==> src/rtl/match_pkg.sv <==
// Shared definitions for the match tracker: FSM encoding, game-state codes
// and the width helpers used to size score and player-index fields.
package match_pkg;

  typedef enum logic [1:0] {
    ST_PLAY = 2'd0,
    ST_HOLD = 2'd1,
    ST_OVER = 2'd2
  } fsm_state_e;

  localparam int unsigned GS_IDLE   = 0;
  localparam int unsigned GS_WIN_P0 = 5;
  localparam int unsigned GS_WIN_P1 = 6;

  function automatic int unsigned clog2(input int unsigned value);
    int unsigned r;
    r = 0;
    while ((64'd1 << r) < 64'(value)) r++;
    return r;
  endfunction

  function automatic int unsigned clog2_min1(input int unsigned value);
    int unsigned r;
    r = clog2(value);
    return (r < 1) ? 1 : r;
  endfunction

endpackage

==> src/rtl/score_counter.sv <==
// Per-player saturating round-win counter with synchronous clear.
module score_counter
  import match_pkg::*;
#(
  parameter  int unsigned MAX = 3,
  localparam int unsigned W   = clog2_min1(MAX + 1)
) (
  input  logic         clk,
  input  logic         rst,
  input  logic         clr,
  input  logic         inc,
  output logic [W-1:0] count,
  output logic         at_max
);

  logic [W-1:0] count_q;
  logic [W-1:0] count_d;

  assign at_max = (count_q == W'(MAX));
  assign count  = count_q;

  always_comb begin
    count_d = count_q;
    if (clr) begin
      count_d = '0;
    end else if (inc && !at_max) begin
      count_d = count_q + 1'b1;
    end
  end

  always_ff @(posedge clk) begin
    if (rst) begin
      count_q <= '0;
    end else begin
      count_q <= count_d;
    end
  end

endmodule

==> src/rtl/match_tracker.sv <==
// Tracks round wins per player from the game-controller state, scoring each
// win episode once and declaring a champion at ROUNDS_TO_WIN.
module match_tracker
  import match_pkg::*;
#(
  parameter  int unsigned NUM_PLAYERS    = 2,
  parameter  int unsigned STATE_W        = 3,
  parameter  int unsigned WIN_STATE_BASE = GS_WIN_P0,
  parameter  int unsigned ROUNDS_TO_WIN  = 3,
  localparam int unsigned SCORE_W        = clog2_min1(ROUNDS_TO_WIN + 1),
  localparam int unsigned PIDX_W         = clog2_min1(NUM_PLAYERS)
) (
  input  logic                           clk,
  input  logic                           rst,
  input  logic [STATE_W-1:0]             state,
  input  logic                           new_match,
  output logic [NUM_PLAYERS-1:0]         winner,
  output logic                           round_pulse,
  output logic [NUM_PLAYERS*SCORE_W-1:0] scores,
  output logic                           match_over,
  output logic [PIDX_W-1:0]              champion
);

  if (WIN_STATE_BASE + NUM_PLAYERS - 1 > (2 ** STATE_W) - 1) begin : g_chk_codes
    $fatal(1, "match_tracker: win codes do not fit in STATE_W bits");
  end
  if (NUM_PLAYERS < 2 || NUM_PLAYERS > 8) begin : g_chk_players
    $fatal(1, "match_tracker: NUM_PLAYERS must be 2..8");
  end
  if (ROUNDS_TO_WIN < 1 || ROUNDS_TO_WIN > 15) begin : g_chk_rounds
    $fatal(1, "match_tracker: ROUNDS_TO_WIN must be 1..15");
  end

  fsm_state_e                     fsm_q, fsm_d;
  logic [NUM_PLAYERS-1:0]         winner_q;
  logic                           round_pulse_q, round_pulse_d;
  logic                           match_over_q, match_over_d;
  logic [PIDX_W-1:0]              champion_q, champion_d;

  logic [NUM_PLAYERS-1:0]         win_onehot;
  logic [PIDX_W-1:0]              win_idx;
  logic                           is_win;
  logic [NUM_PLAYERS-1:0]         near_max;
  logic [NUM_PLAYERS-1:0]         at_max_vec;
  logic [NUM_PLAYERS-1:0]         inc_vec;
  logic                           clr;
  logic [NUM_PLAYERS*SCORE_W-1:0] scores_all;

  always_comb begin
    win_onehot = '0;
    win_idx    = '0;
    for (int unsigned p = 0; p < NUM_PLAYERS; p++) begin
      if (state == STATE_W'(WIN_STATE_BASE + p)) begin
        win_onehot[p] = 1'b1;
        win_idx       = PIDX_W'(p);
      end
    end
  end

  assign is_win = |win_onehot;

  for (genvar p = 0; p < NUM_PLAYERS; p++) begin : g_player
    score_counter #(
      .MAX (ROUNDS_TO_WIN)
    ) u_score (
      .clk    (clk),
      .rst    (rst),
      .clr    (clr),
      .inc    (inc_vec[p]),
      .count  (scores_all[p*SCORE_W +: SCORE_W]),
      .at_max (at_max_vec[p])
    );
    assign near_max[p] = (scores_all[p*SCORE_W +: SCORE_W] == SCORE_W'(ROUNDS_TO_WIN - 1));
  end

  // new_match wins over any scoring in the same cycle; the FSM lands in HOLD
  // when a win code is already present so that episode never scores.
  always_comb begin
    fsm_d         = fsm_q;
    round_pulse_d = 1'b0;
    match_over_d  = match_over_q;
    champion_d    = champion_q;
    inc_vec       = '0;
    clr           = 1'b0;
    if (new_match) begin
      clr          = 1'b1;
      match_over_d = 1'b0;
      champion_d   = '0;
      fsm_d        = is_win ? ST_HOLD : ST_PLAY;
    end else begin
      unique case (fsm_q)
        ST_PLAY: begin
          if (is_win) begin
            inc_vec       = win_onehot & ~at_max_vec;
            round_pulse_d = 1'b1;
            if (|(win_onehot & near_max)) begin
              fsm_d        = ST_OVER;
              match_over_d = 1'b1;
              champion_d   = win_idx;
            end else begin
              fsm_d = ST_HOLD;
            end
          end
        end
        ST_HOLD: begin
          if (!is_win) fsm_d = ST_PLAY;
        end
        ST_OVER: ;
        default: fsm_d = ST_PLAY;
      endcase
    end
  end

  always_ff @(posedge clk) begin
    if (rst) begin
      fsm_q         <= ST_PLAY;
      winner_q      <= '0;
      round_pulse_q <= 1'b0;
      match_over_q  <= 1'b0;
      champion_q    <= '0;
    end else begin
      fsm_q         <= fsm_d;
      winner_q      <= win_onehot;
      round_pulse_q <= round_pulse_d;
      match_over_q  <= match_over_d;
      champion_q    <= champion_d;
    end
  end

  assign winner      = winner_q;
  assign round_pulse = round_pulse_q;
  assign scores      = scores_all;
  assign match_over  = match_over_q;
  assign champion    = champion_q;

endmodule

==> config.mk <==
export PLATFORM = ihp-sg13g2
export DESIGN_NAME = match_tracker
export DESIGN_NICKNAME = d
export VERILOG_FILES = /design/src/rtl/match_pkg.sv /design/src/rtl/score_counter.sv /design/src/rtl/match_tracker.sv
export SDC_FILE = /design/constraint.sdc
export NUM_CORES = 1
export LEC_CHECK = 0
export BUFFER_PORTS_ARGS = -buffer_cell sg13g2_buf_2
export CORE_AREA = 20 20 83 86
export DETAILED_ROUTE_END_ITERATION = 10
export DIE_AREA = 0 0 103 106
export PLACE_DENSITY = 0.49
export SYNTH_ARGS = -nofsm -noshare
export SYNTH_HDL_FRONTEND = slang
export SYNTH_SLANG_ARGS = --single-unit
==> constraint.sdc <==
create_clock -name clk -period 1.05 [get_ports clk]
set_clock_uncertainty 0.2 [all_clocks]
set_input_delay 0.105 -clock clk [delete_from_list [all_inputs] [get_ports clk]]
set_output_delay 0.105 -clock clk [all_outputs]
set_load 0.005 [all_outputs]
# After elaboration in Yosys (flattened, before gate mapping)
# Index checks and enable logic that the tools add are counted.
totals:
  output_inout_bits: 9
  wordCells: 49
  register_bits: 11
  inputBits: 6
classes:
  n_reduce_logical: 12
  add_sub_neg: 2
  n_bitwise: 4
  eq_ne: 11
  muxes: 13
ops:
  columns: ["op", "count"]
  rows:
  - ["two-way mux 2 bit", 7]
  - ["equality test 2 bit (second input constant)", 5]
  - ["OR reduction 2 bit", 4]
  - ["equality test 3 bit (second input constant)", 2]
  - ["!= test 3 bit (second input constant)", 2]
  - ["case mux 2 bit (3 select lines)", 1]
  - ["AND reduction 3 bit", 2]
  - ["two-way mux 1 bit", 5]
  - ["adder 2 x 1 -> 2 bit (second input constant)", 2]
  - ["AND 2 bit", 2]
  - ["OR reduction 3 bit", 1]
  - ["equality test 2 x 1 -> 1 bit (second input constant)", 1]
  - ["logical AND 1 bit", 2]
  - ["logical NOT 1 bit", 2]
  - ["logical NOT 2 bit", 1]
  - ["!= test 2 bit (second input constant)", 1]
  - ["NOT 2 bit", 1]
  - ["NOT 1 bit", 1]

# Depth between registers and ports, before layout
logic_depth:
  word_depth: 8
  mapped_depth: 4
  mapped_depth_nobuf: 4

# Modules after synthesis
# Synthesis repeated with hierarchy kept, for this count alone.
unflattened:
  hier_cells: 57
  hier_area_um2: 983.4
by_module_without_submodules:
  columns: ["module", "cells_each", "seq_area_each_um2", "area_each_um2", "instances"]
  rows:
  - ["match_tracker", 37, 342.9, 627.8, 1]
  - ["score_counter", 10, 98.0, 177.8, 2]

# Worst setup path before layout
# OpenSTA, ideal clock, no wires.
synth_path:
  path_kind: "register to register"
  start: "register g_player[0].u_score.count_q[1]"
  end: "register match_over_q, in the netlist match_over"
  path_stages_with_launch: 5
  setup_ns: 0.123
  arrival_time_ns: 0.606
  path_buffers: 0
  setup_slack_ns: 0.120
  synth_period_minus_slack_ns: 0.930
  t_required_ns: 0.727
  path_cell_list: "dfrbpq_1 -> nor2b_1 -> a22oi_1 -> o21ai_1 -> nor2b_1"
synth_via:
  elab_chain_cells: 4
synth_lines:
  columns: ["element", "line", "source"]
  rows:
  - ["from (decl)", "score_counter.sv:16", "logic [W-1:0] count_q;"]
  - ["from (signal assigned)", "score_counter.sv:35", "count_q <= count_d;"]
  - ["equality test 2 bit", "match_tracker.sv:73", "assign near_max[p] = (scores_all[p*SCORE_W +: SCORE_W] == SCORE_W'(ROUNDS_TO_WIN - 1));"]
  - ["AND 2 bit", "match_tracker.sv:96", "if (|(win_onehot & near_max)) begin"]
  - ["OR reduction 2 bit", "match_tracker.sv:96", null]
  - ["AND reduction 3 bit (no source line)", null, null]
  - ["to (signal assigned)", "match_tracker.sv:125", "match_over_q <= match_over_d;"]
  - ["to (decl)", "match_tracker.sv:37", "logic match_over_q, match_over_d;"]
# No other way between the ends.
# A chain may end at the register's enable or synchronous reset.

# Worst setup path in the final report
layout_path:
  start: "register fsm_q[0]"
  end: "register match_over_q, in the netlist match_over"
layout_via:
  elab_chain_cells: 2
layout_lines:
  columns: ["element", "line", "source"]
  rows:
  - ["from (decl)", "match_tracker.sv:34", "fsm_state_e fsm_q, fsm_d;"]
  - ["from (signal assigned)", "match_tracker.sv:122", "fsm_q <= fsm_d;"]
  - ["logical NOT 2 bit", "match_tracker.sv:91", "unique case (fsm_q)"]
  - ["AND reduction 3 bit (no source line)", null, null]
# No other way between the ends.

==> flow_summary.toml <==
[placement]
hpwl_mm = 1.33
dp_slack_ps = 51.7
post_dp_cell_area_mm2 = 0.00114
portBuffers = 14
gp_congestion = 0.485

[die]
io_pins = 15
initial_utilization = 0.245
die_h_um = 106
design.die.area_mm2 = 0.0109
die_width_um = 103
row_count = 16
core_mm2 = 0.00377
n_tap_cell = 0

[timing]
rsz0062_at_grt = "yes"
hold_viol_final = 0
tightest_slew_ps = 164
fmax_ghz = 0.993
relSlewSlack = 0.935
min_period_ps = 1010
layout_setup_ws_ps = 43.1
setup_viol = 0
drv_slew = 0
drv_fanout = 0
fin_crit_sh = 0.959
hold_slack_ps = 26.9

[run_status]
status = "complete, no violations"

[clocking]
cts_tree = "done"
root_buffer = "buf_2"
cts_setup_buffers = 0
cts.sinks = 11
worstSkewPairLatency_ps = 160
clockBufferDepth = 2
numCtsBuffers = 3
h-tree-depth = 1
path_clk_slew_ps = 70

[finish]
stdcell_area_mm2 = 0.00125
drive_gt1_frac = 0.244
fill_cells = 261
antennaDiodeCount = 0
layout.nets = 97
syn_to_final_growth_pct = 35.5
final_core_util = 0.332

[yosys]
ys_seq_elements = 11
ys_seq_area_frac = 0.582
yosysWarnings = 1
yosysUniqueCellTypes = 15
postSynthAreaPerCell_um2 = 16.5
syn_inst = 56
synth.cell_area_um2 = 925

[worst_setup_path]
crit_fanout = 4
arrival_ps = 850
crit_path_start = "fsm_q[0]$_SDFFE_PP0P_"
path_class = "flip-flop to flip-flop"
end_kind = "flip-flop"
worstReg2RegStart = "fsm_q[0]$_SDFFE_PP0P_"
cp-start-kind = "flip-flop"
critical_path_required_ps = 890

[global_route]
grtUsagemetal3 = 0.0448
grt_max_degree = 9
grt_pass1_wl_mm = 2.81
grt-ovfl-total = 0
grt_busiest_layer = "Metal2"
use_metal4 = 0.000460
grt_usage = 0.0238
use_metal2 = 0.0506
grt_pass1_vias = 496
antenna_found_initial = 0

[pwr]
peakVddDrop_mv = 4.08
power_w = 0.000772
power_density_mw_per_mm2 = 616
leakage_nw = 161

[drt]
drc = 0
drt_iter0_markers = 43
vias_per_cell = 5.14
vias = 463
firstDrtPassIters = 4
postRouteAntennaNets = 0
routed_wl_mm = 1.70
wire_per_inst_um = 18.9

[hold_path]
min-delay-path-class = "input pin to flip-flop"
worstHoldStart = "new_match"

[job]
drv_cap = 0
## critical path: stages (launching register included)
cell and delay (ps):
dfrbpq_1 200, or2_1 140, or2_1 150, o21ai_1 90, nor2b_1 100
## sequential cells by signal, summed over array words and instances, names as in the netlist
register,count
g_player.u_score.count,4
round_pulse,1
champion,1
winner,2
fsm_q,2
match_over,1
## stage by stage
step,TNS [ps],cells
global placement,0,82
floorplan,0,66
finish,0,90
detailed placement,0,82
global route,-7.65,90
CTS,0,90
## power by group
part,internal [W],switching (W)
Combinational,0.0000263,0.0000273
Clock,0.0000600,0.0000872
Sequential,0.000569,0.00000192
## synth_stat cells
| cell | instances | share of area |
|---|---|---|
| dfrbpq_1 | 11 | 0.58 |
| nor2_1 | 9 | 0.071 |
| nor2b_1 | 6 | 0.059 |
| inv_1 | 5 | 0.029 |
| a21oi_1 | 4 | 0.039 |
| nor3_1 | 4 | 0.039 |
| nor4_1 | 4 | 0.047 |
| nand2b_1 | 3 | 0.029 |
| or2_1 | 3 | 0.029 |
| o21ai_1 | 2 | 0.020 |
| a22oi_1 | 1 | 0.012 |
| and2_1 | 1 | 0.0098 |
| buf_1 | 1 | 0.0078 |
| nor3_2 | 1 | 0.018 |
| tiehi | 1 | 0.0078 |
## cells in the final DEF, fill, tap and decap left out, drive strengths merged
master / count
nor3: 5
or2: 3
nor2b: 6
tiehi: 11
and2: 1
o21ai: 2
a22oi: 1
dfrbpq: 11
nand2b: 3
nor2: 9
nor4: 4
dlygate4sd3: 4
buf: 20
inv: 6
a21oi: 4
## per-layer routing
metal	part of all wire	routed length [µm]
Metal2	0.43	729
Metal4	0.049	84
Metal5	0	0
Metal3	0.52	888
## cell families (layout without fill, tap and decap cells)
family                 after synthesis  count (layout)  synth area share
AND/OR/NAND/NOR                     31              31             0.302
flip-flops                          11              11             0.582
AO/OA/AOI/OAI                        7               7            0.0706
buffers and inverters                6              30            0.0373
other                                1              11           0.00784
## what timing repair did
item                                    CTS  global route
gates resized for setup                   0             4
endpoints found under the setup margin    0             6
endpoints found under the hold margin     3             0
hold buffers                              4             0
## area by class of cell
| type | count | area (µm²) | share of cell area |
|---|---|---|---|
| Sequential cell | 11 | 541 | 0.431 |
| Multi-Input combinational cell | 38 | 359 | 0.287 |
| Timing Repair Buffer | 21 | 214 | 0.171 |
| Tie cell | 11 | 79.8 | 0.0637 |
| Clock buffer | 3 | 27.2 | 0.0217 |
| Inverter | 5 | 27.2 | 0.0217 |
| Clock inverter | 1 | 5.44 | 0.00434 |
## worst paths after layout
| kind | end | slack (ps) | cells past startpoint |
|---|---|---|---|
| setup / recovery | match_over$_SDFFE_PP0P_ | 40 | 4 |
| setup reg to reg | match_over$_SDFFE_PP0P_ | 40 | 4 |
| hold / removal | fsm_q[0]$_SDFFE_PP0P_ | 30 | 3 |
| hold reg to reg | champion$_SDFFE_PP0P_ | 90 | 2 |
(Power assumes the default switching activity.)
